### src/rtl/seg_scan_driver_pkg.sv
// Shared display constants and helpers for the segment scan driver
// and the other display blocks.
package seg_scan_driver_pkg;

  localparam int SEG_A  = 7;
  localparam int SEG_B  = 6;
  localparam int SEG_C  = 5;
  localparam int SEG_D  = 4;
  localparam int SEG_E  = 3;
  localparam int SEG_F  = 2;
  localparam int SEG_G  = 1;
  localparam int SEG_DP = 0;

  localparam logic [7:0] SEG_BLANK = 8'h00;

  localparam int MAX_DIGITS = 8;

  // Callers truncate the result to their own digit count.
  function automatic logic [MAX_DIGITS-1:0] digit_onehot(
    input logic [2:0] idx
  );
    return MAX_DIGITS'(1) << idx;
  endfunction

endpackage

### src/rtl/seg_scan_driver_slot_counter.sv
// Slot/digit counter for the segment scanner: walks cnt within a slot
// and idx across digits, and flags slot/frame starts and blanking.
module scan_slot_counter
  import seg_scan_driver_pkg::*;
#(
  parameter int NUM_DIGITS   = 6,
  parameter int SCAN_DIV     = 5000,
  parameter int BLANK_CYCLES = 250,
  parameter int CW = $clog2(SCAN_DIV),
  parameter int IW = (NUM_DIGITS > 1) ? $clog2(NUM_DIGITS) : 1
) (
  input  logic          CLK,
  input  logic          RST,
  input  logic          ENABLE,
  output logic [IW-1:0] idx,
  output logic          slot_start,
  output logic          frame_start,
  output logic          in_blank
);

  logic [CW-1:0] cnt;

  always_ff @(posedge CLK) begin
    if (RST || !ENABLE) begin
      cnt <= '0;
      idx <= '0;
    end else if (cnt == CW'(SCAN_DIV - 1)) begin
      cnt <= '0;
      if (idx == IW'(NUM_DIGITS - 1))
        idx <= '0;
      else
        idx <= idx + 1'b1;
    end else begin
      cnt <= cnt + 1'b1;
    end
  end

  assign slot_start  = (cnt == '0);
  assign frame_start = slot_start && (idx == '0);
  assign in_blank    = (cnt < CW'(BLANK_CYCLES));

endmodule

### src/rtl/seg_scan_driver.sv
// Time-multiplexed 7-segment scanner: snapshots all digit patterns once
// per frame and lights one digit per slot after a blanking interval.
module seg_scan_driver
  import seg_scan_driver_pkg::*;
#(
  parameter int NUM_DIGITS   = 6,
  parameter int SCAN_DIV     = 5000,
  parameter int BLANK_CYCLES = 250
) (
  input  logic                    CLK,
  input  logic                    RST,
  input  logic                    ENABLE,
  input  logic [8*NUM_DIGITS-1:0] SEG_IN,
  output logic [7:0]              SEG_OUT,
  output logic [NUM_DIGITS-1:0]   DIGIT_SEL,
  output logic                    FRAME_TICK
);

  localparam int IW = (NUM_DIGITS > 1) ? $clog2(NUM_DIGITS) : 1;

  logic [IW-1:0]           idx;
  logic                    slot_start;
  logic                    frame_start;
  logic                    in_blank;
  logic                    take;
  logic [8*NUM_DIGITS-1:0] snap;

  scan_slot_counter #(
    .NUM_DIGITS   (NUM_DIGITS),
    .SCAN_DIV     (SCAN_DIV),
    .BLANK_CYCLES (BLANK_CYCLES)
  ) u_cnt (
    .CLK         (CLK),
    .RST         (RST),
    .ENABLE      (ENABLE),
    .idx         (idx),
    .slot_start  (slot_start),
    .frame_start (frame_start),
    .in_blank    (in_blank)
  );

  assign take = slot_start && frame_start;

  // The snapshot lands in slot 0's blank window, so no torn pattern shows.
  always_ff @(posedge CLK) begin
    if (RST) begin
      snap       <= '0;
      SEG_OUT    <= SEG_BLANK;
      DIGIT_SEL  <= '0;
      FRAME_TICK <= 1'b0;
    end else if (!ENABLE) begin
      SEG_OUT    <= SEG_BLANK;
      DIGIT_SEL  <= '0;
      FRAME_TICK <= 1'b0;
    end else begin
      FRAME_TICK <= take;
      if (take)
        snap <= SEG_IN;
      if (in_blank) begin
        SEG_OUT   <= SEG_BLANK;
        DIGIT_SEL <= '0;
      end else begin
        SEG_OUT   <= snap[{idx, 3'b000} +: 8];
        DIGIT_SEL <= NUM_DIGITS'(digit_onehot(3'(idx)));
      end
    end
  end

endmodule
### config.mk
export PLATFORM = asap7
export DESIGN_NAME = seg_scan_driver
export DESIGN_NICKNAME = d
export VERILOG_FILES = /design/src/rtl/seg_scan_driver_pkg.sv /design/src/rtl/seg_scan_driver_slot_counter.sv /design/src/rtl/seg_scan_driver.sv
export SDC_FILE = /design/constraint.sdc
export NUM_CORES = 1
export LEC_CHECK = 0
export ABC_AREA = 1
export ABC_CLOCK_PERIOD_IN_PS = 537
export BUFFER_PORTS_ARGS = -buffer_cell BUFx2_ASAP7_75t_R
export CORE_MARGIN = 0.5
export CORE_UTILIZATION = 60
export CORNER = WC
export CTS_BUF_LIST = BUFx8_ASAP7_75t_R
export CTS_CLUSTER_SIZE = 30
export DETAILED_ROUTE_END_ITERATION = 12
export MAX_ROUTING_LAYER = M5
export PLACE_DENSITY_LB_ADDON = 0.08
export SYNTH_ARGS = -nofsm -noshare
export SYNTH_HDL_FRONTEND = slang
export SYNTH_SLANG_ARGS = --single-unit
### constraint.sdc
# times in ps, capacitances in fF
create_clock -name CLK -period 537 [get_ports CLK]
set_clock_uncertainty 10 [all_clocks]
set_input_delay 0 -clock CLK [delete_from_list [all_inputs] [get_ports CLK]]
set_output_delay 0 -clock CLK [all_outputs]
set_load 0.5 [all_outputs]
Word-level counts from Yosys, hierarchy flattened
Index checks and enable logic that the tools add are counted.
{"block": "totals", "ff_bits": 79, "in_bits": 51, "out_inout_bits": 15, "elab_cells": 25}
{"block": "op_classes", "add_sub_neg": 2, "order_cmp": 1, "eq_ne": 2, "n_shift": 2, "n_mux": 1, "bitwise": 1, "reduce_logical": 10}
{"op": "$shiftx A48 B7 Y8", "n": 1}
{"op": "$add A13 B1 Y13 const B", "n": 1}
{"op": "$eq A13 B13 Y1 const B", "n": 1}
{"op": "$logic_not A13 Y1", "n": 1}
{"op": "$lt A13 B8 Y1 const B", "n": 1}
{"op": "$shl A1 B3 Y6 const A", "n": 1}
{"op": "$reduce_or A2 Y1", "n": 2}
{"op": "$add A3 B1 Y3 const B", "n": 1}
{"op": "$eq A3 B3 Y1 const B", "n": 1}
{"op": "$logic_not A3 Y1", "n": 1}
{"op": "$mux W3", "n": 1}
{"op": "$reduce_or A3 Y1", "n": 1}
{"op": "$logic_and A1 B1 Y1", "n": 2}
{"op": "$reduce_and A2 Y1", "n": 1}
{"op": "$logic_not A1 Y1", "n": 1}
{"op": "$logic_or A1 B1 Y1", "n": 1}
{"op": "$not A1 Y1", "n": 1}

Logic depth before layout (Yosys ltp)
Gate-level depths: netlist of run 1.
{"block": "logic_depth", "ltp_word": 4, "ltp_mapped": 9, "mapped_depth_nobuf": 7}

By module
Synthesis of run 1 repeated with hierarchy kept, for this count alone.
{"block": "hier_totals", "hier_cells": 529, "hier_area_um2": 65.231}
{"mod": "seg_scan_driver", "instances": 1, "cells_each": 400, "area_per_inst_um2": 48.741, "seq_area_each_um2": 18.371}
{"mod": "scan_slot_counter", "instances": 1, "cells_each": 129, "area_per_inst_um2": 16.490, "seq_area_each_um2": 4.666}

Worst setup path after synthesis of run 1
No wires, ideal clock.
{"block": "synth_timing", "path_type": "reg-to-reg", "startpoint": "register u_cnt.cnt[4]", "endpoint": "register snap[30]", "setup_ps": 29.4, "arrival_ps": 350.7, "setup_slack_ps": 146.8, "stages_incl_launch_ff": 9, "n_path_buf": 2, "synth_period_minus_slack_ps": 390.2, "cell_sequence": "DFFHQNx1 NAND2x1 NOR2x1 NAND3x2 NOR2x2 BUFx4f BUFx6f AND2x4 NOR2x2"}
{"block": "synth_via", "elab_chain_cells": 4}
{"item": "from (decl)", "line_no": "seg_scan_driver_slot_counter.sv:21", "source": "logic [CW-1:0] cnt;"}
{"item": "from (signal assigned)", "line_no": "seg_scan_driver_slot_counter.sv:34", "source": "cnt <= cnt + 1'b1;"}
{"item": "$logic_not A13 Y1 (*)", "line_no": "seg_scan_driver_slot_counter.sv:38", "source": "assign slot_start = (cnt == '0);"}
{"item": "$logic_and A1 B1 Y1", "line_no": "seg_scan_driver_slot_counter.sv:39", "source": "assign frame_start = slot_start && (idx == '0);"}
{"item": "$logic_and A1 B1 Y1 (*)", "line_no": "seg_scan_driver.sv:42", "source": "assign take = slot_start && frame_start;"}
{"item": "$reduce_and A2 Y1 (no source line) (*)"}
{"item": "to (signal assigned)", "line_no": "seg_scan_driver.sv:47", "source": "snap <= '0;"}
{"item": "to (signal assigned)", "line_no": "seg_scan_driver.sv:58", "source": "snap <= SEG_IN;"}
{"item": "to (decl)", "line_no": "seg_scan_driver.sv:26", "source": "logic [8*NUM_DIGITS-1:0] snap;"}
Every way passes the cells marked *; elsewhere a longest branch is shown, timed or not.
A chain may end at the register's enable or synchronous reset.

Final worst setup path of run 1
{"block": "layout_timing", "startpoint": "register u_cnt.cnt[4]", "endpoint": "register snap[34]"}
The elaborated chain is that of the path after synthesis.

==> results_dict.tcl, run 1 <==
set metrics [dict create \
    ff2ff_path_depth 7 \
    path_class "reg2reg" \
    cts.repair.resized 0 \
    cap_violations 0 \
    die_h_um 11.6 \
    r2r_setup_slack_ps 80 \
    avgSynthCellArea_um2 0.118 \
    layout_min_cycle_time_ps 457 \
    post_drt_wl_per_cell_um 1.40 \
    track_usage_pct 14.6 \
    setup-violations-final 0 \
    whs_ps 1.81 \
    async_flop_share_pct 0 \
    cts.sinks 79 \
    final.setup.tns_ps 0 \
    synthesis.nets 624 \
    yosysSeqAreaShare_pct 34.0 \
    start_util_pct 61.0 \
    viasPerCell 5.77 \
    p_comb_share_pct 19.0 \
    min_path_cells 5 \
    ys_types 26 \
    yosysWarnings 1 \
    use_m4_pct 2.22 \
    tightest_slew_ps 205 \
    worstPathMaxFanout 48 \
    swShare_pct 27.2 \
    hold_class "in2reg" \
    grt_pass1_vias 4692 \
    cts_tree "done" \
    layout.nets 777 \
    synth_top_flop_cell "DFFHQNx1" \
    area_growth_pct 21.0 \
    fmax_mhz 2190 \
    slew-limit-headroom_pct 35.9 \
    power_density_nw_per_um2 3780 \
    rows 39 \
    netlist_area_um2 67.7 \
    h-tree-depth 3 \
    route.vias.total 4665 \
    utilization_pct 73.9 \
    cts-root-buf "BUFx8" \
    grt.m3_usage_pct 23.9 \
    grt_max_degree 50 \
    ir_drop_mv 2.37 \
    drt_iter0_drc 70 \
    drt-total-wl_um 1130 \
    detail-route-antenna-nets 0 \
    grt.busiest_layer "M2" \
    clk_latency_ps 77 \
    postSynthCellCount 573 \
    globalplace.congestion 0.575 \
    portBuffers 65 \
    outcome "finished, final reports clean" \
    nFillCells 583 \
    cts_max_path_buffers 2 \
    fin_crit_sh_pct 85.1 \
    cp-end-kind "flop" \
    grtUsagem2_pct 24.6 \
    p_seq_share_pct 49.5 \
    firstDrtPassIters 3 \
    die_x_um 11.6 \
    slew_viol_final 0 \
    path_clk_slew_ps 25 \
    coreArea_um2 111 \
    io_pins 66 \
    pwr-share-clk_pct 31.5 \
    cts_buffers 9 \
    netSwitchingPower_uw 84.4 \
    arrival_ps 518 \
    drive_gt1_share_pct 37.2 \
    antenna_cells 0 \
    synth_seq_cells 79 \
    p_total_uw 310 \
    startpoint_type "flop" \
    die-area_um2 135 \
    route.detailed.drc 0 \
    dp_hpwl_um 758 \
    leakagePower_nw 963 \
    finalHoldViolCount 0 \
    internal_power_uw 224 \
    cp.required_ps 598 \
    rsz0062_at_grt "false" \
    overflow 0 \
    grt_pass1_wl_um 1980 \
]
-- cell usage after synthesis (all sizes together) (8+ instances only) --
| library cell | number | area, µm² |
|---|---|---|
| AND2 | 51 | 4.99 |
| AO21 | 15 | 1.31 |
| AOI21 | 24 | 2.80 |
| AOI22 | 8 | 1.17 |
| BUF | 32 | 2.99 |
| DFFHQN | 79 | 23.0 |
| INV | 107 | 4.71 |
| NAND2 | 73 | 6.50 |
| NAND3 | 10 | 1.74 |
| NOR2 | 97 | 9.13 |
| OA21 | 8 | 0.816 |
| OAI21 | 54 | 6.30 |
-- worst max-delay path, cell delays in order (launching register included) --
cell	delay, ps
DFFHQNx1	101
NAND2x1	45
NOR2x1	38
NAND3x2	35
BUFx5	85
OAI21x1	39
NAND2x1	36
NOR2x2	22
-- registers in the layout (all words and copies together), names as in the netlist --
name / cells
u_cnt.cnt: 13
u_cnt.idx: 3
SEG_OUT: 8
FRAME_TICK: 1
snap: 48
DIGIT_SEL: 6
-- per-layer routing --
metal	wire, µm	vias to the layer above
M1	-	2024
M2	444	2430
M3	601	159
M4	50	52
M5	35	0
M6	0	0
M7	0	-
-- kinds of logic after synthesis --
family	after synthesis	synth area share, %
xor+xnor	6	1.42
buf+inv	139	11.4
flops	79	34.0
compound gates	109	18.3
simple gates	240	34.8
-- through the flow --
stage	setup slack (ps)	cells	instance area [µm²]
2_1_floorplan	147	573	67.7
3_5_place_dp	96.7	697	72.9
6_report	79.8	809	81.9
5_1_grt	74.0	809	81.9
4_1_cts	92.3	809	81.9
3_3_place_gp	101	697	72.9
-- timing repair --
item	CTS	global route
hold endpoints to repair	51	0
setup buffers	0	0
setup endpoints to repair	0	0
hold buffers	96	0
-- power groups by stage --
stage	Clock, mW	Combinational (mW)	Sequential, mW
floorplan	0	0.0430	0.157
global placement	0	0.0494	0.158
detailed placement	0	0.0499	0.158
CTS	0.0981	0.0589	0.154
global route	0.102	0.0624	0.154
finish	0.0974	0.0589	0.153
-- area by class of cell --
cell class | count | area [µm²] | area share (%)
multi-input cells | 355 | 36.9 | 45.1
flip-flops and latches | 79 | 23.0 | 28.1
repair buffers | 174 | 12.9 | 15.7
inverters | 107 | 4.74 | 5.79
well taps | 78 | 2.27 | 2.78
clock buffers | 9 | 1.57 | 1.92
clock inverters | 7 | 0.467 | 0.570
-- cells in the final DEF, fill, tap and decap left out --
cell type  instances
AOI22x1            8
NOR3x1             6
NAND3x1            9
NAND2x2            2
BUFx3              2
NAND2x1           71
BUFx2            169
INVx1            104
AO21x1            15
DFFHQNx1          79
NAND3x2            1
AND2x2            42
BUFx5              2
BUFx8              9
INVx2              6
OA21x2             8
OAI21x1           54
XOR2x2             3
NOR2x2            11
OR3x1              1
AND2x4             9
INVx4              1
BUFx6f             1
AND3x1             2
XNOR2x2            3
AOI21x1           24
INVx3              3
NOR2x1            86
-- path summary, 6_finish.rpt --
check | startpoint | endpoint
worst min register to register | snap[24]$_SDFFE_PP0P_ | snap[24]$_SDFFE_PP0P_
worst max-delay path | u_cnt.cnt[4]$_SDFF_PP0_ | snap[34]$_SDFFE_PP0P_
worst min-delay path | RST | u_cnt.idx[2]$_SDFFE_PP0P_
worst max register to register | u_cnt.cnt[4]$_SDFF_PP0_ | snap[34]$_SDFFE_PP0P_
(Power assumes the default switching activity.)
==> inputs of run 2 (changes only) <==
Settings changed: ABC_AREA 1 to not set, CORE_UTILIZATION 60 to 59.
==> results_dict.tcl, run 2 <==
set metrics [dict create \
    slew-limit-headroom_pct 45.0 \
    postCtsSetupRepairBufs 0 \
    m3_length_um 458 \
    clk_latency_ps 74 \
    synthesis.nets 516 \
    synth_seq_cells 79 \
    power_density_nw_per_um2 4370 \
    synth.most_common_cell "DFFHQNx1" \
    min_path_cells 4 \
    path_class "reg2reg" \
    area_growth_pct 17.8 \
    cts_buffers 9 \
    avgSynthCellArea_um2 0.121 \
    stdcell_count 643 \
    layout_min_cycle_time_ps 450 \
    ys_types 26 \
    route.vias.total 3938 \
    worstPathMaxFanout 34 \
    grt_pass1_wl_um 1610 \
    route.detailed.drc 0 \
    r2r_setup_slack_ps 87 \
    yosysSeqAreaShare_pct 40.9 \
    cts_max_path_buffers 2 \
    synth_top_flop_cell "DFFHQNx1" \
    portBuffers 65 \
    whs_endpoint "u_cnt.cnt[0]$_SDFF_PP0_" \
    cp-startpoint "u_cnt.cnt[8]$_SDFF_PP0_" \
    globalplace.congestion 0.540 \
    postSynthCellCount 465 \
    path_clk_slew_ps 23 \
    hold_buffers 100 \
    ff2ff_path_depth 5 \
    wl_m4_um 64 \
    yosys-top-cells-area "DFFHQNx1, OA211x2, OR2x2" \
    firstDrtPassIters 2 \
    rsz0062_at_grt "false" \
    slew_viol_final 0 \
    overflow 0 \
    synth.top_cells.by_count "DFFHQNx1, INVx1, OA211x2" \
    h-tree-depth 3 \
    cp.required_ps 581 \
    placed_cells 527 \
    cts.repair.resized 0 \
    final_common_cell "BUFx2" \
    viasPerCell 6.12 \
    arrival_ps 494 \
    fmax_mhz 2220 \
    finalHoldViolCount 0 \
    io_pins 66 \
    async_flop_share_pct 0 \
    grt_pass1_vias 3778 \
    drive_gt1_share_pct 53.8 \
    cts_tree "done" \
    top_regs "snap (48), u_cnt.cnt (13), SEG_OUT (8)" \
    track_usage_pct 14.3 \
    startpoint_type "flop" \
    top_register "snap" \
    yosysWarnings 1 \
    antenna_cells 0 \
    route.layer.m2.wl_um 420 \
    r2r_end "snap[5]$_SDFFE_PP0P_" \
    cp-end-kind "flop" \
    r2r-start "u_cnt.cnt[8]$_SDFF_PP0_" \
    die-area_um2 116 \
    hold_class "in2reg" \
    tightest_slew_ps 176 \
    post_drt_wl_per_cell_um 1.51 \
    cts-root-buf "BUFx8" \
    ir_drop_mv 1.80 \
    fin_crit_sh_pct 83.7 \
    largest_reg_flops 48 \
    nFillCells 504 \
    netlist_area_um2 56.3 \
    setup_ws_ps 87.3 \
    leakagePower_nw 808 \
    layout.nets 617 \
    synth_top_area_share_pct 40.9 \
    detail-route-antenna-nets 0 \
    cts.sinks 79 \
    die_x_um 10.8 \
    coreArea_um2 94.5 \
    start_util_pct 59.6 \
    grt_max_degree 49 \
    post-place-ws_ps 88.5 \
    dp_hpwl_um 636 \
    final.setup.tns_ps 0 \
    cap_violations 0 \
    min-delay-start "ENABLE" \
    drt_iter0_drc 89 \
    die_h_um 10.8 \
    rows 36 \
    setup-violations-final 0 \
    yosysTopAreaCell "DFFHQNx1" \
    outcome "finished, final reports clean" \
    drt-total-wl_um 971 \
    final_cell_mix "BUFx2, DFFHQNx1, INVx1" \
]
==> run 2: cell types whose count changed in the layout (fill, tap and decap cells not counted), sizes merged, moves of 6 or more <==
cell,delta
NOR2,-81
OA21,-6
AND2,-43
OA211,+56
AOI22,-8
INV,-38
AND3,+16
NAND2,-40
NAND3,-10
OR2,+50
OAI21,-52
AO32,+8
AOI21,-24
==> run 2: per-layer routing <==
metal  share of wire (%)  GRT usage [%]  vias to the layer above
M1                     -              -                     1665
M2                    43           26.2                     2058
M3                    47           21.6                      172
M4                   6.6           2.05                       43
M5                   2.9           3.79                        0
M6                     0              -                        0
M7                     0              -                        -
==> run 2: layout make-up <==
cell class                 instances  area [µm²]  share of cell area, %
multi-input combinational        235        23.6                   35.6
clock buffer                       9        1.57                   2.38
clock inverter                     7       0.321                  0.484
inverter                          69        3.03                   4.58
tap                               72        2.10                   3.17
timing repair buffer             172        12.6                   19.0
sequential                        79        23.1                   34.8
==> run 2: logic make-up (layout without fill, tap and decap cells) <==
kind of cell,count (synthesis),count (layout),synth area share [%]
simple gates,146,146,23.9
flops,79,79,40.9
xor+xnor,4,4,1.14
buf+inv,151,257,17.1
compound gates,85,85,16.9
==> run 2: metrics by stage <==
step	power [mW]	cell area [µm²]	utilization, %	hold WS (ps)
floorplan	0.194	56.3	-	-7.14
global placement	0.193	57.1	60.4	33.6
detailed placement	0.193	57.1	60.4	34.1
CTS	0.290	66.3	70.2	4.84
global route	0.298	66.3	70.2	5.09
finish	0.289	66.3	70.2	6.37
==> run 2: how the worst max path moves through the flow <==
stage,end,slack [ps],cells after the start
6_report,snap[5]$_SDFFE_PP0P_,87,5
5_1_grt,snap[5]$_SDFFE_PP0P_,70,5
4_1_cts,snap[8]$_SDFFE_PP0P_,90,5
3_5_place_dp,snap[13]$_SDFFE_PP0P_,88,5
3_3_place_gp,snap[18]$_SDFFE_PP0P_,91,5
2_1_floorplan,snap[24]$_SDFFE_PP0P_,111,7
==> run 2: critical path, cell delays in order (launching register included) <==
cell      delay [ps]
DFFHQNx1         121
AND5x2            76
AND4x2            55
BUFx3             71
OR2x2             52
OA211x2           39
==> run 2: power breakdown <==
group,internal [mW],switching (mW)
clock,0.0464,0.0443
combinational,0.0303,0.0167
sequential,0.147,0.00442
